## src/rtl/vend_pkg.sv

```systemverilog
// rtl/vend_pkg.sv - shared coin codes, selection error codes and controller states
package vend_pkg;

  localparam logic [1:0] COIN_NONE = 2'b00;
  localparam logic [1:0] COIN_C1   = 2'b01;
  localparam logic [1:0] COIN_C2   = 2'b10;
  localparam logic [1:0] COIN_C3   = 2'b11;

  localparam logic [1:0] SEL_OK        = 2'b00;
  localparam logic [1:0] SEL_NO_CREDIT = 2'b01;
  localparam logic [1:0] SEL_SOLD_OUT  = 2'b10;
  localparam logic [1:0] SEL_BUSY      = 2'b11;

  typedef enum logic {
    IDLE   = 1'b0,
    PAYOUT = 1'b1
  } state_t;

endpackage

```

## src/rtl/change_dispenser.sv

```systemverilog
// rtl/change_dispenser.sv - combinational greedy picker: largest coin not exceeding the remainder
module change_dispenser
  import vend_pkg::*;
#(
  parameter int CREDIT_W = 8,
  parameter int COIN1    = 5,
  parameter int COIN2    = 10,
  parameter int COIN3    = 25
) (
  input  logic [CREDIT_W-1:0] remain_i,
  output logic [1:0]          coin_o,
  output logic [CREDIT_W-1:0] value_o
);

  localparam logic [CREDIT_W-1:0] V1 = CREDIT_W'(COIN1);
  localparam logic [CREDIT_W-1:0] V2 = CREDIT_W'(COIN2);
  localparam logic [CREDIT_W-1:0] V3 = CREDIT_W'(COIN3);

  // Each candidate only wins if it fits and beats the best so far, so coin ordering is free.
  always_comb begin
    coin_o  = COIN_NONE;
    value_o = '0;
    if (remain_i >= V1 && V1 > value_o) begin
      coin_o  = COIN_C1;
      value_o = V1;
    end
    if (remain_i >= V2 && V2 > value_o) begin
      coin_o  = COIN_C2;
      value_o = V2;
    end
    if (remain_i >= V3 && V3 > value_o) begin
      coin_o  = COIN_C3;
      value_o = V3;
    end
  end

endmodule

```

## src/rtl/vend_ctrl_param.sv

```systemverilog
// rtl/vend_ctrl_param.sv - multi-item vending controller with saturating credit,
// per-item stock and one-coin-per-cycle change payout
module vend_ctrl_param
  import vend_pkg::*;
#(
  parameter int NUM_ITEMS  = 4,
  parameter int ID_W       = (NUM_ITEMS > 1) ? $clog2(NUM_ITEMS) : 1,
  parameter int CREDIT_W   = 8,
  parameter int STOCK_W    = 4,
  parameter int COIN1      = 5,
  parameter int COIN2      = 10,
  parameter int COIN3      = 25,
  parameter logic [NUM_ITEMS*CREDIT_W-1:0] PRICES = {8'd50, 8'd35, 8'd25, 8'd15},
  parameter int INIT_STOCK = 5
) (
  input  logic                clk,
  input  logic                rst_n,
  input  logic [1:0]          coin,
  input  logic                select_valid,
  input  logic [ID_W-1:0]     select_id,
  input  logic                cancel,
  input  logic                refill_valid,
  input  logic [ID_W-1:0]     refill_id,
  input  logic [STOCK_W-1:0]  refill_cnt,
  output logic                item_valid,
  output logic [ID_W-1:0]     item_id,
  output logic [1:0]          change_coin,
  output logic                busy,
  output logic [CREDIT_W-1:0] credit,
  output logic                coin_reject,
  output logic [1:0]          sel_err
);

  state_t                state_q, state_d;
  logic [CREDIT_W-1:0]   credit_q, credit_d;
  logic [STOCK_W-1:0]    stock_q [NUM_ITEMS];
  logic [STOCK_W-1:0]    stock_d [NUM_ITEMS];
  logic                  item_valid_q, item_valid_d;
  logic [ID_W-1:0]       item_id_q, item_id_d;
  logic [1:0]            change_coin_q, change_coin_d;
  logic                  busy_q, busy_d;
  logic                  coin_reject_q, coin_reject_d;
  logic [1:0]            sel_err_q, sel_err_d;

  logic [1:0]            pick_coin;
  logic [CREDIT_W-1:0]   pick_value;
  logic [CREDIT_W-1:0]   coin_value;
  logic [CREDIT_W:0]     coin_sum;
  logic [CREDIT_W-1:0]   price_sel;
  logic                  sel_in_range;
  logic [STOCK_W:0]      refill_sum;

  change_dispenser #(
    .CREDIT_W (CREDIT_W),
    .COIN1    (COIN1),
    .COIN2    (COIN2),
    .COIN3    (COIN3)
  ) u_change_dispenser (
    .remain_i (credit_q),
    .coin_o   (pick_coin),
    .value_o  (pick_value)
  );

  always_comb begin
    case (coin)
      COIN_C1: coin_value = CREDIT_W'(COIN1);
      COIN_C2: coin_value = CREDIT_W'(COIN2);
      COIN_C3: coin_value = CREDIT_W'(COIN3);
      default: coin_value = '0;
    endcase
  end

  assign coin_sum     = {1'b0, credit_q} + {1'b0, coin_value};
  assign price_sel    = PRICES[int'(select_id)*CREDIT_W +: CREDIT_W];
  assign sel_in_range = int'(select_id) < NUM_ITEMS;
  assign refill_sum   = {1'b0, stock_q[refill_id]} + {1'b0, refill_cnt};

  always_comb begin
    state_d       = state_q;
    credit_d      = credit_q;
    stock_d       = stock_q;
    item_valid_d  = 1'b0;
    item_id_d     = '0;
    change_coin_d = COIN_NONE;
    busy_d        = 1'b0;
    coin_reject_d = 1'b0;
    sel_err_d     = SEL_OK;

    if (refill_valid && int'(refill_id) < NUM_ITEMS) begin
      stock_d[refill_id] = refill_sum[STOCK_W] ? '1 : refill_sum[STOCK_W-1:0];
    end

    case (state_q)
      IDLE: begin
        if (cancel && credit_q != '0) begin
          state_d       = PAYOUT;
          coin_reject_d = (coin != COIN_NONE);
        end else if (select_valid) begin
          coin_reject_d = (coin != COIN_NONE);
          if (!sel_in_range || stock_q[select_id] == '0) begin
            sel_err_d = SEL_SOLD_OUT;
          end else if (credit_q < price_sel) begin
            sel_err_d = SEL_NO_CREDIT;
          end else begin
            item_valid_d       = 1'b1;
            item_id_d          = select_id;
            // Builds on any same-cycle refill so the decrement follows the saturation.
            stock_d[select_id] = stock_d[select_id] - 1'b1;
            credit_d           = credit_q - price_sel;
            if (credit_q != price_sel) state_d = PAYOUT;
          end
        end else if (coin != COIN_NONE) begin
          if (coin_sum[CREDIT_W]) coin_reject_d = 1'b1;
          else                    credit_d      = coin_sum[CREDIT_W-1:0];
        end
      end
      PAYOUT: begin
        coin_reject_d = (coin != COIN_NONE);
        if (select_valid) sel_err_d = SEL_BUSY;
        change_coin_d = pick_coin;
        // A remainder below the smallest coin cannot be paid; drop it rather than stall.
        credit_d      = (pick_value == '0) ? '0 : credit_q - pick_value;
        if (credit_d == '0) state_d = IDLE;
      end
      default: state_d = IDLE;
    endcase

    busy_d = (state_d == PAYOUT);
  end

  always_ff @(posedge clk or negedge rst_n) begin
    if (!rst_n) begin
      state_q       <= IDLE;
      credit_q      <= '0;
      item_valid_q  <= 1'b0;
      item_id_q     <= '0;
      change_coin_q <= COIN_NONE;
      busy_q        <= 1'b0;
      coin_reject_q <= 1'b0;
      sel_err_q     <= SEL_OK;
      for (int i = 0; i < NUM_ITEMS; i++) stock_q[i] <= STOCK_W'(INIT_STOCK);
    end else begin
      state_q       <= state_d;
      credit_q      <= credit_d;
      item_valid_q  <= item_valid_d;
      item_id_q     <= item_id_d;
      change_coin_q <= change_coin_d;
      busy_q        <= busy_d;
      coin_reject_q <= coin_reject_d;
      sel_err_q     <= sel_err_d;
      for (int i = 0; i < NUM_ITEMS; i++) stock_q[i] <= stock_d[i];
    end
  end

  assign item_valid  = item_valid_q;
  assign item_id     = item_id_q;
  assign change_coin = change_coin_q;
  assign busy        = busy_q;
  assign credit      = credit_q;
  assign coin_reject = coin_reject_q;
  assign sel_err     = sel_err_q;

endmodule
```

## config.mk

```make
export PLATFORM = asap7
export DESIGN_NAME = vend_ctrl_param
export DESIGN_NICKNAME = d
export VERILOG_FILES = /design/src/rtl/vend_pkg.sv /design/src/rtl/change_dispenser.sv /design/src/rtl/vend_ctrl_param.sv
export SDC_FILE = /design/constraint.sdc
export NUM_CORES = 1
export LEC_CHECK = 0
export BUFFER_PORTS_ARGS = -buffer_cell BUFx2_ASAP7_75t_R
export CAP_MARGIN = 30
export CORE_ASPECT_RATIO = 1.2
export CORE_UTILIZATION = 55
export CORNER = BC
export CTS_CLUSTER_DIAMETER = 25
export DETAILED_ROUTE_END_ITERATION = 7
export MAX_ROUTING_LAYER = M5
export PLACE_DENSITY = 0.89
export SLEW_MARGIN = 20
export SYNTH_ARGS = -nofsm -noshare
export SYNTH_HDL_FRONTEND = slang
export SYNTH_SLANG_ARGS = --single-unit
export TNS_END_PERCENT = 10
```

## constraint.sdc

```tcl
# times in ps, capacitances in fF
create_clock -name clk -period 340 [get_ports clk]
set_clock_uncertainty 10 [all_clocks]
set_input_delay 51 -clock clk [delete_from_list [all_inputs] [get_ports clk]]
set_output_delay 51 -clock clk [all_outputs]
set_load 2 [all_outputs]
```

## asap7_excerpts/config.mk

```make
# From asap7/config.mk (excerpt)
# A value set with ?= is a default, which the design's own settings replace.
export DONT_USE_CELLS          = *x1p*_ASAP7* *xp*_ASAP7*
export DONT_USE_CELLS          += SDF* ICG*
export IO_PLACER_H             ?= M4
export IO_PLACER_V             ?= M5
export PLACE_DENSITY ?= 0.60
export MIN_ROUTING_LAYER       ?= M2
export MIN_CLK_ROUTING_LAYER   ?= M4
export MAX_ROUTING_LAYER       ?= M7
```

## asap7_excerpts/tech.lef

```lef
# From asap7/lef/asap7_tech_1x_201209.lef (excerpt)
LAYER M1
  TYPE ROUTING ;
  DIRECTION VERTICAL ;
  PITCH 0.036 ;
  WIDTH 0.018 ;
END M1
LAYER M2
  TYPE ROUTING ;
  DIRECTION HORIZONTAL ;
  WIDTH 0.018 ;
  PITCH 0.045 0.036 ;
END M2
LAYER M3
  TYPE ROUTING ;
  DIRECTION VERTICAL ;
  PITCH 0.036 ;
  WIDTH 0.018 ;
END M3
LAYER M4
  TYPE ROUTING ;
  DIRECTION HORIZONTAL ;
  PITCH 0.048 ;
  WIDTH 0.024 ;
END M4
LAYER M5
  TYPE ROUTING ;
  DIRECTION VERTICAL ;
  PITCH 0.048 ;
  WIDTH 0.024 ;
END M5
LAYER M6
  TYPE ROUTING ;
  DIRECTION HORIZONTAL ;
  PITCH 0.064 ;
  WIDTH 0.032 ;
END M6
LAYER M7
  TYPE ROUTING ;
  DIRECTION VERTICAL ;
  PITCH 0.064 ;
  WIDTH 0.032 ;
  TYPE ROUTING ;
  DIRECTION VERTICAL ;
END M7
# From asap7/lef/asap7sc7p5t_28_R_1x_220121a.lef (excerpt)
SITE asap7sc7p5t
  CLASS CORE ;
  SIZE 0.054 BY 0.270 ;
END asap7sc7p5t
```

## asap7_excerpts/setRC.tcl

```tcl
# From asap7/setRC.tcl (excerpt)
# Resistance in kohm and capacitance in fF, per um of wire. Final timing uses extracted values instead.
set_layer_rc -layer M2 -resistance 4.62311E-02 -capacitance 1.84542E-01
set_layer_rc -layer M3 -resistance 3.63251E-02 -capacitance 1.53955E-01
set_layer_rc -layer M4 -resistance 2.03083E-02 -capacitance 1.89434E-01
set_layer_rc -layer M5 -resistance 1.93005E-02 -capacitance 1.71593E-01
set_layer_rc -layer M6 -resistance 1.18619E-02 -capacitance 1.76146E-01
set_layer_rc -layer M7 -resistance 1.25311E-02 -capacitance 1.47030E-01
set_wire_rc -signal -resistance 3.23151E-02 -capacitance 1.73323E-01
set_wire_rc -clock -resistance 5.13971E-02 -capacitance 1.44549E-01
```

## asap7_excerpts/cells.lib

```liberty
/* Excerpt of the cell library that the flow read, with its values unchanged. Cells: for some kinds
   of gate, the type with the most instances after synthesis (run 1). It also covers part of the
   worst setup path after layout (run 1). Some of that path's arcs have their delay table, with only
   the index points near the path's slews and loads. Of an arc's conditions, only those that set its
   delay on the path are kept. Units and nominal conditions, the same in each file, are given once.
   Other cells, attributes and tables are omitted. */
/* asap7/lib/NLDM/asap7sc7p5t_AO_RVT_FF_nldm_211120.lib.gz */
library (asap7sc7p5t_AO_RVT_FF_nldm_211120) {
  delay_model : table_lookup;
  capacitive_load_unit (1,ff);
  leakage_power_unit : "1pW";
  time_unit : "1ps";
  voltage_unit : "1V";
  nom_temperature : 0;
  nom_voltage : 0.77;
  operating_conditions (PVT_0P77V_0C) {
    process : 1;
    temperature : 0;
    voltage : 0.77;
  }
  cell (AO21x1_ASAP7_75t_R) {
    area : 0.08748;
    leakage_power () {
      value : 82.0151;
    }
    pin (Y) {
      direction : output;
      function : "(A1 * A2) + (B)";
    }
    pin (A1) {
      direction : input;
      capacitance : 0.620008;
    }
    pin (A2) {
      direction : input;
      capacitance : 0.634173;
    }
    pin (B) {
      direction : input;
      capacitance : 0.634463;
    }
  }
}
/* asap7/lib/NLDM/asap7sc7p5t_INVBUF_RVT_FF_nldm_220122.lib.gz */
library (asap7sc7p5t_INVBUF_RVT_FF_nldm_211120) {
  lu_table_template (delay_template_7x7_x1) {
    variable_1 : input_net_transition;
    variable_2 : total_output_net_capacitance;
  }
  cell (INVx1_ASAP7_75t_R) {
    area : 0.04374;
    leakage_power () {
      value : 32.6162;
    }
    pin (Y) {
      direction : output;
      function : "!A";
      timing () {
        related_pin : "A";
        timing_sense : negative_unate;
        timing_type : combinational;
        cell_fall (delay_template_7x7_x1) {
          index_1 ("10, 20, 40");
          index_2 ("0.72, 1.44, 2.88, 5.76");
          values ( \
            "5.91043, 7.93671, 11.3697, 17.9746", \
            "7.4414, 10.1602, 14.3589, 21.2492", \
            "9.35102, 13.0167, 18.6943, 27.2499" \
          );
        }
      }
    }
    pin (A) {
      direction : input;
      capacitance : 0.683716;
    }
  }
}
/* asap7/lib/NLDM/asap7sc7p5t_SIMPLE_RVT_FF_nldm_211120.lib.gz */
library (asap7sc7p5t_SIMPLE_RVT_FF_nldm_250407) {
  lu_table_template (delay_template_7x7) {
    variable_1 : input_net_transition;
    variable_2 : total_output_net_capacitance;
  }
  cell (AND2x2_ASAP7_75t_R) {
    area : 0.08748;
    pin (Y) {
      direction : output;
      function : "(A * B)";
      timing () {
        related_pin : "B";
        timing_sense : positive_unate;
        timing_type : combinational;
        cell_rise (delay_template_7x7) {
          index_1 ("5, 10");
          index_2 ("1.44, 2.88");
          values ( \
            "14.5526, 17.064", \
            "16.0074, 18.5079" \
          );
        }
      }
    }
    pin (A) {
      direction : input;
      capacitance : 0.565527;
    }
    pin (B) {
      direction : input;
      capacitance : 0.577011;
    }
  }
  cell (FAx1_ASAP7_75t_R) {
    area : 0.20412;
    pin (CON) {
      direction : output;
      function : "(!A * !B) + (!A * !CI) + (!B * !CI)";
      timing () {
        related_pin : "CI";
        timing_sense : negative_unate;
        timing_type : combinational;
        when : "(!A * B)";
        cell_rise (delay_template_7x7) {
          index_1 ("5, 10, 20, 40");
          index_2 ("0.72, 1.44, 2.88");
          values ( \
            "13.4748, 17.357, 24.9282", \
            "14.9002, 18.8075, 26.4331", \
            "17.9819, 21.8717, 29.5052", \
            "23.0376, 27.7676, 35.8551" \
          );
        }
      }
    }
    pin (SN) {
      direction : output;
      function : "(A * B * !CI) + (A * !B * CI) + (!A * B * CI) + (!A * !B * !CI)";
    }
    pin (A) {
      direction : input;
      capacitance : 2.04328;
    }
    pin (B) {
      direction : input;
      capacitance : 2.24198;
    }
    pin (CI) {
      direction : input;
      capacitance : 1.65129;
    }
  }
  cell (XNOR2x2_ASAP7_75t_R) {
    area : 0.16038;
    pin (Y) {
      direction : output;
      function : "(A * B) + (!A * !B)";
      timing () {
        related_pin : "B";
        timing_sense : negative_unate;
        timing_type : combinational;
        when : "!A";
        cell_fall (delay_template_7x7) {
          index_1 ("10, 20");
          index_2 ("1.44, 2.88");
          values ( \
            "25.7601, 28.3497", \
            "27.6704, 30.2613" \
          );
        }
      }
    }
    pin (A) {
      direction : input;
      capacitance : 1.08224;
    }
    pin (B) {
      direction : input;
      capacitance : 1.01434;
    }
  }
}
/* asap7/lib/NLDM/asap7sc7p5t_SEQ_RVT_FF_nldm_220123.lib */
library (asap7sc7p5t_SEQ_RVT_FF_nldm_220123) {
  cell (DFFASRHQNx1_ASAP7_75t_R) {
    area : 0.37908;
    leakage_power () {
      value : 190.671;
    }
    pin (QN) {
      direction : output;
      function : "IQN";
    }
    pin (CLK) {
      direction : input;
      capacitance : 0.503152;
    }
    pin (D) {
      direction : input;
      capacitance : 0.623429;
    }
    pin (RESETN) {
      direction : input;
      capacitance : 0.802909;
    }
    pin (SETN) {
      direction : input;
      capacitance : 1.16446;
    }
    ff (IQN,IQNN) {
      clear : "!SETN";
      clocked_on : "CLK";
      next_state : "!D";
      preset : "!RESETN";
    }
  }
}
```

### Word level (Yosys, flattened, before mapping)

Index checks and enable logic that the tools add are counted.

| word-level totals | value |
|---|---|
| register bits | 33 |
| latch bits | 0 |
| RAM bits | 0 |
| ROM bits | 0 |
| output and inout port bits | 17 |
| memories | 0 |

| cells by class | value |
|---|---|
| add/sub/neg operators | 5 |
| multipliers | 0 |
| div/mod/pow operators | 0 |
| magnitude comparators | 10 |
| eq/ne operators | 9 |
| shifts and indexed selects | 1 |
| multiplexer cells | 66 |
| bitwise gates (word level) | 3 |
| reduce and logical (&&, ||, !) cells | 11 |

Operators by type and width:

| operator | number |
|---|---|
| 2-to-1 mux 16 bit | 6 |
| 2-to-1 mux 8 bit | 7 |
| 2-to-1 mux 4 bit | 10 |
| bitwise mux 16 bit | 2 |
| indexed part select 32 x 6 -> 8 bit (first input constant) | 1 |
| binary-select mux 4 bit (select 2 bit) | 3 |
| 2-to-1 mux 2 bit | 12 |
| 2-to-1 mux 1 bit | 17 |
| demux 4 bit (select 2 bit) | 2 |
| zero test 8 bit | 2 |
| case mux 8 bit (2 select lines) | 1 |
| subtractor 8 bit | 2 |
| case mux 5 bit (3 select lines) | 1 |
| inequality test 3 bit (second input constant) | 4 |
| adder 8 x 8 -> 9 bit | 1 |
| greater-or-equal comparator 8 x 3 -> 1 bit (second input constant) | 1 |
| greater-or-equal comparator 8 x 4 -> 1 bit (second input constant) | 1 |
| greater-or-equal comparator 8 x 5 -> 1 bit (second input constant) | 1 |
| less-than comparator 8 bit | 1 |
| inequality test 8 bit | 1 |
| nonzero test 8 bit | 1 |
| greater-or-equal comparator 3 bit (second input constant) | 2 |
| less-than comparator 3 x 1 -> 1 bit (second input constant) | 2 |
| inverter 2 -> 3 bit | 2 |
| other kinds (16) | 22 |

### Depth between registers and ports, before layout

Gate-level depths: netlist (run 1).

| logic depth | value |
|---|---|
| depth in word-level cells | 18 |
| mapped depth | 16 |
| mapped depth without buffers | 15 |

### By module

Synthesis (run 1) repeated with hierarchy kept, for this count alone.

| unflattened totals | value |
|---|---|
| cell total of the unflattened synthesis | 467 |
| area, all modules | 56.745 sq um |

Modules (own cells, without submodules):

| module | instances | cells an instance | area each (sq um) |
|---|---|---|---|
| vend_ctrl_param | 1 | 441 | 54.252 |
| change_dispenser | 1 | 26 | 2.493 |

### Worst setup path after synthesis (run 1)

OpenSTA, ideal clock, no wires.

| path | value |
|---|---|
| kind | input-to-reg |
| start point | in select_id[0] |
| end point | reg credit_q[5] (netlist: credit[5]) |
| arrival | 343.4 ps |
| slack | -28.8 ps |
| stages | 14 |
| path buffers | 3 |
| path through | BUFx2 BUFx2 AND2x2 FAx1 MAJx2 AO22x1 MAJx2 MAJx2 AND2x2 AO221x1 BUFx3 NOR2x1 XNOR2x2 OAI21x1 |

| on the way | value |
|---|---|
| cells in the longest elaborated chain, start to end | 7 |
| elaborated cells on any way between the ends | 16 |

RTL lines:

| what | line | source |
|---|---|---|
| start: declaration | vend_ctrl_param.sv:20 | `input logic [ID_W-1:0] select_id,` |
| indexed part select 32 x 6 -> 8 bit / inverter 2 -> 3 bit (equally long branches) | vend_ctrl_param.sv:74, vend_ctrl_param.sv:100 |  |
| subtractor 8 bit / binary-select mux 4 bit (select 2 bit) (equally long branches) | vend_ctrl_param.sv:109, vend_ctrl_param.sv:100 |  |
| 2-to-1 mux 8 bit / 2-to-1 mux 4 bit (equally long branches) | vend_ctrl_param.sv:102, vend_ctrl_param.sv:100 |  |
| 2-to-1 mux 8 bit / 2-to-1 mux 4 bit (equally long branches) | vend_ctrl_param.sv:100 | `if (!sel_in_range \|\| stock_q[select_id] == '0) begin` |
| 2-to-1 mux 8 bit / zero test 4 bit (equally long branches) | vend_ctrl_param.sv:98, vend_ctrl_param.sv:100 |  |
| 2-to-1 mux 8 bit / inequality test 3 bit (equally long branches) | - |  |
| case mux 8 bit (2 select lines) / AND reduction 5 bit (equally long branches) | - |  |
| end signal: assignment | vend_ctrl_param.sv:144 | `credit_q <= credit_d;` |
| end: declaration | vend_ctrl_param.sv:35 | `logic [CREDIT_W-1:0] credit_q, credit_d;` |

Several ways; a longest one is shown, not always the timed one. The select of a mux whose other input is x is not followed.
A chain may end at the register's enable or synchronous reset.

### Worst setup path in the final report (run 1)

| path | value |
|---|---|
| start point | reg credit_q[0] (netlist: credit[0]) |
| end point | reg credit_q[5] (netlist: credit[5]) |

| on the way | value |
|---|---|
| cells in the longest elaborated chain, start to end | 11 |
| elaborated cells on any way between the ends | 29 |

RTL lines:

| what | line | source |
|---|---|---|
| greater-or-equal comparator 8 x 3 -> 1 bit | change_dispenser.sv:23 | `if (remain_i >= V1 && V1 > value_o) begin` |
| 2-to-1 mux 3 bit | change_dispenser.sv:23 |  |
| greater-than comparator 4 x 3 -> 1 bit | change_dispenser.sv:27 | `if (remain_i >= V2 && V2 > value_o) begin` |
| logical AND 1 bit | change_dispenser.sv:27 |  |
| 2-to-1 mux 4 bit | change_dispenser.sv:27 |  |
| greater-than comparator 5 x 4 -> 1 bit | change_dispenser.sv:31 | `if (remain_i >= V3 && V3 > value_o) begin` |
| logical AND 1 bit | change_dispenser.sv:31 |  |
| 2-to-1 mux 5 bit | change_dispenser.sv:31 |  |
| subtractor 8 bit / zero test 8 bit (equally long branches) | vend_ctrl_param.sv:122 | `credit_d = (pick_value == '0) ? '0 : credit_q - pick_value;` |
| 2-to-1 mux 8 bit | vend_ctrl_param.sv:122 |  |
| case mux 8 bit (2 select lines) | vend_ctrl_param.sv:93 | `case (state_q)` |

Several ways; a longest one is shown, not always the timed one. The select of a mux whose other input is x is not followed.

### The excerpt's cells in the synthesized netlist (run 1)

Cells by type:

| cell | number | area of all instances (sq um) |
|---|---|---|
| INVx1 | 45 | 1.968 |
| AO21x1 | 41 | 3.587 |
| DFFASRHQNx1 | 33 | 12.510 |
| AND2x2 | 21 | 1.837 |
| XNOR2x2 | 17 | 2.726 |
| FAx1 | 6 | 1.225 |
| other types (38) | 221 | 24.232 |
| all cells | 384 | 48.085 |

### Worst setup path after layout (run 1), arc by arc

With extracted wires. A load is pins plus wire; the timer also models wire resistance, so a delay can differ from the table's value at that load.

| start of the path | value |
|---|---|
| kind | reg-to-reg |
| launch clock arrival | 36.9 ps |

Arc by arc:

| cell | pins | edges | input wire delay (ps) | slew at the input (ps) | output load (fF) | arc delay (ps) |
|---|---|---|---|---|---|---|
| DFFASRHQNx1 | CLK to QN | rise to rise | 0.0 | 20.1 | 3.86 | 53.6 |
| AO21x1 | A2 to Y | rise to rise | 0.2 | 34.1 | 1.82 | 21.2 |
| NOR2x1 | B to Y | rise to fall | 0.1 | 14.7 | 2.47 | 12.8 |
| FAx1 | CI to CON | fall to rise | 0.2 | 18.1 | 0.82 | 17.9 |
| INVx1 | A to Y | rise to fall | 0.1 | 27.3 | 1.68 | 12.0 |
| FAx1 | CI to CON | fall to rise | 0.1 | 14.9 | 0.73 | 16.5 |
| INVx1 | A to Y | rise to fall | 0.0 | 32.0 | 1.71 | 12.8 |
| FAx1 | CI to CON | fall to rise | 0.1 | 16.1 | 1.62 | 21.6 |
| OR4x1 | B to Y | rise to rise | 0.1 | 37.0 | 0.67 | 16.5 |
| AND2x2 | B to Y | rise to rise | 0.1 | 7.4 | 2.23 | 16.6 |
| OAI21x1 | B to Y | rise to fall | 0.2 | 11.3 | 0.71 | 8.0 |
| AO221x1 | B2 to Y | fall to fall | 0.1 | 9.0 | 4.37 | 31.1 |
| BUFx3 | A to Y | fall to fall | 0.3 | 27.5 | 1.14 | 18.2 |
| NOR2x1 | A to Y | fall to rise | 0.1 | 6.0 | 1.12 | 8.1 |
| XNOR2x2 | B to Y | rise to fall | 0.1 | 10.4 | 1.15 | 25.3 |
| OAI21x1 | A2 to Y | fall to rise | 0.1 | 8.0 | 1.27 | 9.7 |

| end of the path | value |
|---|---|
| arrival | 340.8 ps |
| required time | 352.7 ps |
| slack | 11.9 ps |

==> results of run 1 <==
-- per-layer routing --
layer	global-route usage [%]	up-vias	share of wire, %
M7	-	-	0
M6	-	0	0
M5	2.794	0	2.6
M4	1.703	20	7.7
M3	26.27	261	60
M2	18.60	2104	30
M1	-	1480	-
-- area by class of cell --
cell class / instances / area, sq um / share of cell area [%]
multi-input cells: 281 / 31.59 / 54.99
flip-flops and latches: 33 / 12.51 / 21.77
repair buffers: 83 / 6.926 / 12.05
inverters: 48 / 2.216 / 3.857
well taps: 74 / 2.158 / 3.755
tie cells: 33 / 1.443 / 2.512
clock buffers: 7 / 0.6124 / 1.066
-- power by group through the flow --
stage	Sequential, mW	Combinational [mW]	Clock (mW)
floorplan	0.241	0.717	0
global placement	0.251	0.846	0
detailed placement	0.252	0.860	0
CTS	0.248	0.861	0.0823
global route	0.251	0.898	0.0871
finish	0.248	0.868	0.0820
-- placed cells by master (no fill, tap or decap), drive strengths merged, types with 4 or more instances in the layout --
cell	synthesis	layout
OAI21	7	7
AND3	21	21
OA21	23	23
BUF	21	90
TIEHI	1	33
NOR2	19	19
XNOR2	22	22
AND5	4	4
AOI211	13	13
FA	6	6
MAJ	4	4
OR3	12	12
OR2	11	11
AND2	21	21
AO21	47	47
NAND2	21	21
OA211	16	16
INV	48	48
AOI21	7	7
DFFASRHQN	33	33
-- cell families after synthesis --
group | synth area share, %
and+or+nand+nor | 21.71
AOI/OAI and AO/OA | 32.08
buffers and inverters | 8.308
xor gates and xnor gates | 8.156
other | 0.09096
DFF | 26.02
adders and majority gates | 3.639
-- how the worst max path moves through the flow --
stage,startpoint,slack (ps),endpoint,depth (start not counted)
2_1_floorplan,refill_id[0],-12,stock_q[11]$_DFF_PN0_,12
3_3_place_gp,coin[0],-5,credit[2]$_DFFE_PN0P_,17
3_5_place_dp,coin[0],-11,credit[2]$_DFFE_PN0P_,17
4_1_cts,credit[1]$_DFFE_PN0P_,7,stock_q[7]$_DFF_PN0_,13
5_1_grt,credit[0]$_DFFE_PN0P_,0.6,credit[5]$_DFFE_PN0P_,15
6_report,credit[0]$_DFFE_PN0P_,12,credit[5]$_DFFE_PN0P_,15
-- state kept, by name (all words and copies together) (netlist names) --
register and cells:
coin_reject 1, item_id 2, change_coin 2, item_valid 1, busy 1, sel_err 2
credit 8, stock_q 16
-- what timing repair did --
item | in CTS | in global routing
setup buffers | 0 | 1
hold buffers | 0 | 0
setup endpoints to repair | 0 | 5
gates resized for setup | 0 | 1
-- through the flow --
stage	utilization [%]	hold slack, ps	TNS [ps]
final	67.84	15.47	0
after detailed placement	67.00	47.34	-93.68
after floorplan	-	15.21	-96.99
after global placement	67.00	46.89	-19.68
after CTS	67.72	21.27	0
after global routing	67.84	16.35	0
==> summary.txt, run 1 <==
Final WS setup: 11.90 ps
r2r setup slk: 12 ps
Slew Viols, Final: 0
most common cell in the synthesized netlist: INVx1
port bufs: 31
Final Cell Area: 57.46 sq um
Wirelength per Cell: 1.914 um
first-pass GRT wire length: 1703 um
total wire length: 1070 um
CTS tree: built
Leak: 33.75 nW
fmax: 3048 MHz
drt drc: 0
core box area: 84.70 sq um
Sw Share: 42.56%
root buffer cell: BUFx2
reg2reg path depth: 15
dpl ws: -10.59 ps
layout cell share with drive strength beyond 1: 42.27%
synth cell count leaders: INVx1 (45), AO21x1 (41), DFFASRHQNx1 (33)
Int Pwr: 0.6881 mW
Ys Warns: 1
row count: 37
Netlist Area Pre-Place: 48.09 sq um
clock slew at reported path FFs: 20 ps
routed wl M4: 82 um
Final Critical Period: 328.1 ps
Final Net Count: 506
post-synthesis cell count: 384
Die Ht: 12.24 um
P_sw: 0.5100 mW
Worst R2R Start: credit[0]$_DFFE_PN0P_
htree depth: 2
crit start category: flip-flop
Flop pwr share: 20.7%
share of the synthesized area in the top cell type: 26.02%
worst-skew pair later-pin latency: 37 ps
crit path buf inv count: 3
via count: 3865
M2 wire length: 321 um
gr usage total: 13.56%
status: finished clean
Post-Syn Area per Cell: 0.1252 sq um
Detailed Route Iter0 Violations: 89
final-report setup violation count: 0
Top delay family on crit path: compound AO/OA/AOI/OAI gates
max-cap check violation count: 0
ys async rst share: 100.0%
HP Class: input port to async pin
vias per cell: 6.914
Worst-Margin Slew: 124.3 ps
die area: 129.0 sq um
Max VDD drop: 7.134 mV
Req. time, crit path: 353 ps
clk buf depth: 2
# fillers: 478
sequential cell area fraction in the yosys report: 26.02%
M3 wire length: 637 um
ANT nets after route: 0
CP endpoint kind: flip-flop
Finished Layout Cells: 559
Starting Density: 56.77%
total power draw: 1.198 mW
Inst Count DP: 551
# clock sinks: 33
n_diodes: 0
total CTS buffers: 5
reg2reg end: credit[5]$_DFFE_PN0P_
crit share post-route: 96.50%
Crit Path Class: flip-flop to flip-flop
WP data arrival: 341 ps
DIE WIDTH: 10.54 um
slowest CP cell: DFFASRHQNx1
number of detailed-route iterations in the first pass: 4
Clock Power Share: 6.8%
Synth area leaders: DFFASRHQNx1 (26%), AO21x1 (7.5%), XNOR2x2 (5.7%)
Ports: 32
sequence of cells on the critical path: AO21x1 > NOR2x1 > FAx1 > INVx1 > FAx1 > INVx1 > FAx1 > OR4x1 > AND2x2 > OAI21x1 > AO221x1 > BUFx3 > NOR2x1 > XNOR2x2 > OAI21x1
final hold vios: 0
gpl congestion: 0.6571
Comb power frac: 72.5%
Most used DFF post-synth: DFFASRHQNx1
critical path's largest stage delay: 54 ps
Synth cell types: 44
worst-path maximum fanout: 5
Post-Place Cell Area: 56.75 sq um
Synth area leader: DFFASRHQNx1
pin count of the biggest net entering global routing: 34
PwrDens: 20850 nW/um^2
Rel. slew slack: 61.17%
number of global-route vias before repair: 3667
crit-path most repeated cell: FAx1
unrepaired setup endpoints after global routing: no
grt ovf: 0
HPWL after DPL: 895.3 um
Yosys reg bits: 33
area delta synth->final: 19.50%
(Power assumes the default switching activity.)
==> run 2, diff against run 1 <==
--- a/config.mk
+++ b/config.mk
@@ -8,14 +8,16 @@
 export BUFFER_PORTS_ARGS = -buffer_cell BUFx2_ASAP7_75t_R
 export CAP_MARGIN = 30
 export CORE_ASPECT_RATIO = 1.2
-export CORE_UTILIZATION = 55
+export CORE_UTILIZATION = 56
 export CORNER = BC
 export CTS_CLUSTER_DIAMETER = 25
 export DETAILED_ROUTE_END_ITERATION = 7
 export MAX_ROUTING_LAYER = M5
-export PLACE_DENSITY = 0.89
+export PLACE_DENSITY = 0.9
 export SLEW_MARGIN = 20
 export SYNTH_ARGS = -nofsm -noshare
 export SYNTH_HDL_FRONTEND = slang
+export SYNTH_HIERARCHICAL = 1
+export SYNTH_MINIMUM_KEEP_SIZE = 0
 export SYNTH_SLANG_ARGS = --single-unit
 export TNS_END_PERCENT = 10
==> run 2 against run 1 <==
The flow now finishes with violations (negative setup slack). Core utilization increased by 2.5 points. Combinational power increased by 24%. Count of clock-buffer cells in the layout unchanged. Non-clock buffer count increased by 35. First-iteration DRC count increased by 51%. Register-to-register slack got worse by 62 ps. Synthesized area increased by 18%. Synthesized cell count increased by 22%.
==> summary.txt, run 2 <==
area delta synth->final: 22.17%
layout cell share with drive strength beyond 1: 47.05% (+4.8 points)
Wirelength per Cell: 2.088 um (+9.1%)
# clock sinks: 33 (unchanged)
Synth area leaders: DFFASRHQNx1 (22%), NAND2x1 (5.7%), AO21x1 (5.2%)
Final WS setup: -50.30 ps (-62.20 ps)
gr usage total: 15.64% (+2.1 points)
Max VDD drop: 5.391 mV (-24%)
Worst-Margin Slew: 121.5 ps (-2.710 ps)
commonest non-fill, non-tap cell in the layout: BUFx3
gpl congestion: 0.6597 (+0.40%)
HPWL after DPL: 1128 um (+26%)
port bufs: 31 (unchanged)
Req. time, crit path: 360 ps (+7 ps)
M4 Track Usage GR: 1.707% (+0.0043 points)
crit-path most repeated cell: FAx1
# fillers: 512 (+7.1%)
failing checks: negative setup slack
sequence of cells on the critical path: INVx6 > INVx4 > OA21x2 > OA33x2 > OR2x2 > AND2x4 > MAJx2 > MAJx2 > INVx2 > FAx1 > FAx1 > INVx1 > FAx1 > XNOR2x2 > XNOR2x2 > AO21x1 > AO32x1 > AO22x1
Final Critical Period: 390.3 ps (+62.20 ps)
Crit Path Class: flip-flop to flip-flop
root buffer cell: BUFx4
critical path's largest stage delay: 57 ps (+4 ps)
Inst Count DP: 659 (+20%)
Ports: 32 (unchanged)
crit share post-route: 114.8% (+18 points)
GR Util M3: 29.43% (+3.2 points)
Most Crowded Layer GR: M3
DIE WIDTH: 11.19 um (+6.2%)
worst-path maximum fanout: 3 (-2)
HP Class: input port to async pin
most common cell in the synthesized netlist: INVx1
r2r setup slk: -50 ps (-62 ps)
row count: 40 (+8.1%)
total wire length: 1405 um (+31%)
die area: 145.8 sq um (+13%)
setup_tns: -231.3 ps (-231.3 ps)
core box area: 98.56 sq um (+16%)
PwrDens: 20970 nW/um^2 (+0.55%)
total CTS buffers: 5 (unchanged)
WP data arrival: 410 ps (+70 ps)
Ys Warns: 33 (+32)
share of the synthesized area in the top cell type: 22.05% (-4.0 points)
Die Ht: 13.03 um (+6.4%)
number of detailed-route iterations in the first pass: 4 (unchanged)
Synth cell types: 51 (+16%)
fmax: 2562 MHz (-16%)
largest reg by FF count: stock_q
CTS tree: built
unrepaired setup endpoints after global routing: yes
Most used DFF post-synth: DFFASRHQNx1
Finished Layout Cells: 673 (+20%)
drt drc: 0 (unchanged)
final-report setup violation count: 15 (+15)
Synth area leader: DFFASRHQNx1
ANT nets after route: 0 (unchanged)
Post-Syn Area per Cell: 0.1215 sq um (-3.0%)
max-cap check violation count: 0 (unchanged)
post-synthesis cell count: 467 (+22%)
Starting Density: 57.57% (+0.80 points)
crit start category: flip-flop
final hold vios: 0 (unchanged)
Largest register FFs: 16 (unchanged)
Leak: 44.48 nW (+32%)
Final Net Count: 617 (+22%)
hold buffers post-CTS: 0 (unchanged)
pin count of the biggest net entering global routing: 34 (unchanged)
worst-skew pair later-pin latency: 43 ps (+5 ps)
reg2reg path depth: 18 (+3)
Netlist Area Pre-Place: 56.75 sq um (+18%)
Slew Viols, Final: 0 (unchanged)
sequential cell area fraction in the yosys report: 22.05% (-4.0 points)
clock slew at reported path FFs: 18 ps (-3 ps)
slowest CP cell: DFFASRHQNx1
CP endpoint kind: flip-flop
clk buf depth: 2 (unchanged)
ys async rst share: 100.0% (unchanged)
most frequent cells in the layout: BUFx3 (81), INVx1 (43), NAND2x1 (37)
Yosys reg bits: 33 (unchanged)
status: complete, but fails checks
vias per cell: 7.308 (+5.7%)
Rel. slew slack: 62.02% (+0.85 points)
via count: 4918 (+27%)
number of global-route vias before repair: 4656 (+27%)
htree depth: 2 (unchanged)
Detailed Route Iter0 Violations: 134 (+51%)
GR Util M2: 22.27% (+3.7 points)
first-pass GRT wire length: 2212 um (+30%)
grt ovf: 0 (unchanged)
n_diodes: 0 (unchanged)
synth cell count leaders: INVx1 (48), NAND2x1 (37), AO21x1 (34)
[run 2: cell count changes in the layout (fill, tap and decap cells not counted), moves of 7 or more]
cell / delta
AO21x1: -7
AND2x2: +9
BUFx3: +31
AOI211x1: -11
AO32x1: +8
NAND2x1: +17
[run 2: per-layer routing]
layer / part of all wire [%] / wire length (um) / vias to the layer above
M1: - / - / 1822
M2: 28 / 394 / 2658
M3: 58 / 821 / 383
M4: 9.3 / 130 / 55
M5: 4.1 / 58 / 0
M6: 0 / 0 / 0
M7: 0 / 0 / -
[run 2: cell families (layout without fill, tap and decap cells)]
| family | after synthesis | after routing | share of synthesized area (%) |
|---|---|---|---|
| adders and majority gates | 17 | 17 | 5.216 |
| xor gates and xnor gates | 21 | 21 | 5.987 |
| AOI/OAI and AO/OA | 138 | 138 | 29.68 |
| buffers and inverters | 85 | 177 | 9.018 |
| DFF | 33 | 33 | 22.05 |
| and+or+nand+nor | 171 | 171 | 27.90 |
| other | 2 | 36 | 0.1542 |
[run 2: what timing repair did]
item | CTS | global route
pin swaps | 18 | 3
setup endpoints to repair | 17 | 20
setup buffers | 5 | 1
resized for setup | 1 | 0
[run 2: path summary, 6_finish.rpt]
kind / endpoint / startpoint
max in group asynchronous: stock_q[10]$_DFF_PN1_ / rst_n
setup / recovery: credit[6]$_DFFE_PN0P_ / credit[4]$_DFFE_PN0P_
hold / removal: credit[7]$_DFFE_PN0P_ / rst_n
hold reg to reg: stock_q[0]$_DFF_PN1_ / stock_q[0]$_DFF_PN1_
min in group clk: coin_reject$_DFF_PN0_ / coin[1]
setup reg to reg: credit[6]$_DFFE_PN0P_ / credit[4]$_DFFE_PN0P_
[run 2: power by group]
group | total (mW) | internal (mW) | switching, mW
sequential | 0.244 | 0.204 | 0.0399
combinational | 1.08 | 0.581 | 0.497
clock | 0.131 | 0.0764 | 0.0549
total | 1.45 | 0.861 | 0.592
[run 2: cell type report]
| class | instances | area (sq um) | share of cell area, % |
|---|---|---|---|
| clock inverters | 1 | 0.08748 | 0.1262 |
| multi-input cells | 347 | 39.09 | 56.38 |
| well taps | 80 | 2.333 | 3.365 |
| repair buffers | 118 | 10.22 | 14.74 |
| clock buffers | 7 | 0.9769 | 1.409 |
| inverters | 51 | 2.537 | 3.659 |
| flip-flops and latches | 33 | 12.51 | 18.04 |
| tie cells | 36 | 1.575 | 2.271 |
[run 2: metrics by stage]
stage | setup slack (ps) | utilization, % | instance area (sq um) | hold WS [ps] | power (mW)
after floorplan | -81.17 | - | 58.74 | 15.21 | 1.049
after global placement | -49.66 | 68.61 | 67.62 | 57.94 | 1.259
after detailed placement | -56.20 | 68.61 | 67.62 | 59.66 | 1.277
after CTS | -47.05 | 70.25 | 69.24 | 17.87 | 1.432
after global routing | -57.10 | 70.34 | 69.33 | 17.58 | 1.488
final | -50.30 | 70.34 | 69.33 | 16.53 | 1.454
[run 2: critical path, delay by kind of cell, from the launching register on]
family | cells | cell delay [ps]
xor+xnor | 2 | 50
fa+ha+maj | 5 | 94
buf+inv | 4 | 39
compound gates | 5 | 92
simple gates | 2 | 33
flops | 1 | 57
==> run 3, diff against run 2 <==
--- a/config.mk
+++ b/config.mk
@@ -8,12 +8,13 @@
 export BUFFER_PORTS_ARGS = -buffer_cell BUFx2_ASAP7_75t_R
 export CAP_MARGIN = 30
 export CORE_ASPECT_RATIO = 1.2
-export CORE_UTILIZATION = 56
+export CORE_MARGIN = 1.2
+export CORE_UTILIZATION = 60
 export CORNER = BC
 export CTS_CLUSTER_DIAMETER = 25
 export DETAILED_ROUTE_END_ITERATION = 7
 export MAX_ROUTING_LAYER = M5
-export PLACE_DENSITY = 0.9
+export PLACE_DENSITY = 0.91
 export SLEW_MARGIN = 20
 export SYNTH_ARGS = -nofsm -noshare
 export SYNTH_HDL_FRONTEND = slang
==> constraint.sdc (replaced) <==
# times in ps, capacitances in fF
create_clock -name clk -period 490 [get_ports clk]
set_clock_uncertainty 10 [all_clocks]
set_input_delay 73.5 -clock clk [delete_from_list [all_inputs] [get_ports clk]]
set_output_delay 73.5 -clock clk [all_outputs]
set_load 2 [all_outputs]
==> run 3 against run 2 <==
Critical path depth is the same. The flow now finishes without violations. Largest cell class unchanged. Global-route usage is 1.5 points lower. Sequential cell count is the same. Total power decreased by 41%. Register-to-register slack improved by 96 ps. Wire length decreased by 9.0%. Largest power group unchanged. Critical path type unchanged. Sequential share of layout area grew 2.3 points.
==> summary.txt, run 3 (synthesis results as in run 2) <==
status: finished clean
HPWL after DPL: 1018 um (-9.7%)
hold buffers post-CTS: 0 (unchanged)
Worst-Margin Slew: 123.2 ps (+1.664 ps)
grt ovf: 0 (unchanged)
WP data arrival: 461 ps (+51 ps)
HP Class: input port to async pin
ANT nets after route: 0 (unchanged)
Most Crowded Layer GR: M3
Final Cell Area: 61.48 sq um (-11%)
clk buf depth: 2 (unchanged)
root buffer cell: BUFx2
crit start category: flip-flop
Inst Count DP: 585 (-11%)
max-cap check violation count: 0 (unchanged)
DIE WIDTH: 11.28 um (+0.79%)
unrepaired setup endpoints after global routing: no
Rel. slew slack: 61.50% (-0.52 points)
total CTS buffers: 5 (unchanged)
gpl congestion: 0.6971 (+5.7%)
total wire length: 1278 um (-9.0%)
final core occ: 68.08% (-2.3 points)
postcts setup bufs: 0 (-5)
WHS: 36.62 ps (+20.08 ps)
htree depth: 2 (unchanged)
GR Util M2: 21.54% (-0.73 points)
Ports: 32 (unchanged)
number of global-route vias before repair: 4298 (-7.7%)
n_diodes: 0 (unchanged)
post-cts sizing count: 0 (-1)
Wirelength per Cell: 2.155 um (+3.2%)
commonest non-fill, non-tap cell in the layout: INVx1
Largest register FFs: 16 (unchanged)
area delta synth->final: 8.351%
layout cell share with drive strength beyond 1: 38.30% (-8.8 points)
most frequent cells in the layout: INVx1 (48), NAND2x1 (37), BUFx2 (36)
setup_tns: 0 ps (+231.3 ps)
number of detailed-route iterations in the first pass: 4 (unchanged)
Die Ht: 13.05 um (+0.19%)
drt drc: 0 (unchanged)
worst-skew pair later-pin latency: 40 ps (-3 ps)
clock slew at reported path FFs: 27 ps (+9 ps)
port bufs: 31 (unchanged)
first-pass GRT wire length: 2070 um (-6.4%)
Finished Layout Cells: 593 (-12%)
core box area: 90.31 sq um (-8.4%)
worst-path maximum fanout: 8 (+5)
row count: 38 (-5.0%)
Crit Path Class: flip-flop to flip-flop
largest reg by FF count: stock_q
final hold vios: 0 (unchanged)
Detailed Route Iter0 Violations: 148 (+10%)
die area: 147.2 sq um (+0.98%)
crit share post-route: 90.64% (-24 points)
Leak: 36.73 nW (-17%)
M4 Track Usage GR: 1.663% (-0.044 points)
Req. time, crit path: 507 ps (+147 ps)
vias per cell: 7.710 (+5.5%)
total power draw: 0.8521 mW (-41%)
PwrDens: 13860 nW/um^2 (-34%)
via count: 4572 (-7.0%)
Starting Density: 62.83% (+5.3 points)
final-report setup violation count: 0 (-15)
Final WS setup: 45.87 ps (+96.17 ps)
CTS tree: built
Final Net Count: 541 (-12%)
Max VDD drop: 3.175 mV (-41%)
Slew Viols, Final: 0 (unchanged)
fmax: 2252 MHz (-12%)
GR Util M3: 25.94% (-3.5 points)
# clock sinks: 33 (unchanged)
Final Critical Period: 444.1 ps (+53.83 ps)
gr usage total: 14.19% (-1.5 points)
CP endpoint kind: flip-flop
Post-Place Cell Area: 60.87 sq um (-10%)
dpl ws: 19.73 ps (+75.93 ps)
pin count of the biggest net entering global routing: 34 (unchanged)
## run 3: changes by cell type in the layout (fill, tap and decap cells not counted), moves of 2 or more
cell / before / now
INVx4: 3 / 0
BUFx2: 31 / 36
INVx1: 43 / 48
BUFx4: 5 / 0
BUFx12: 2 / 0
BUFx6f: 6 / 0
BUFx3: 81 / 11
## run 3: report_power, final
group          total (mW)  switching (mW)  internal (mW)  leakage [nW]
sequential          0.172          0.0314          0.141          4.05
combinational       0.621           0.306          0.315          32.3
clock              0.0589          0.0410         0.0179         0.397
total               0.852           0.378          0.474          36.7
## run 3: area by class of cell
cell class / count / area (sq um)
Fill cell: 476 / 28.82
Multi-Input combinational cell: 347 / 39.03
Timing Repair Buffer: 42 / 3.222
Inverter: 51 / 2.318
Tie cell: 36 / 1.575
Clock inverter: 3 / 0.2479
Sequential cell: 33 / 12.51
Clock buffer: 5 / 0.3645
Tap cell: 76 / 2.216
## run 3: routing by layer
layer | vias up | wire length [um] | part of all wire (%)
M1 | 1669 | - | -
M2 | 2472 | 368 | 29
M3 | 387 | 733 | 57
M4 | 44 | 137 | 11
M5 | 0 | 38 | 3.0
M6 | 0 | 0 | 0
M7 | - | 0 | 0
## run 3: path summary, 6_finish.rpt
path	from	endpoint	slack [ps]	depth (start not counted)
max	credit[1]$_DFFE_PN0P_	credit[6]$_DFFE_PN0P_	46	18
min	rst_n	credit[5]$_DFFE_PN0P_	37	1
max reg2reg	credit[1]$_DFFE_PN0P_	credit[6]$_DFFE_PN0P_	46	18
min reg2reg	stock_q[0]$_DFF_PN1_	stock_q[0]$_DFF_PN1_	58	2
max in group asynchronous	rst_n	stock_q[8]$_DFF_PN1_	373	1
min in group clk	coin[0]	coin_reject$_DFF_PN0_	55	4
## run 3: worst max-delay path, cell delays in order (launching register included)
cell	delay (ps)
DFFASRHQNx1	47
INVx1	34
OR2x6	31
NOR2x2	8
OA33x2	29
OR2x2	21
AND2x2	19
MAJx2	20
MAJx2	19
INVx1	9
FAx1	18
FAx1	23
INVx1	17
FAx1	20
XNOR2x2	28
XNOR2x2	20
AO21x1	17
AO32x1	19
AO22x1	18
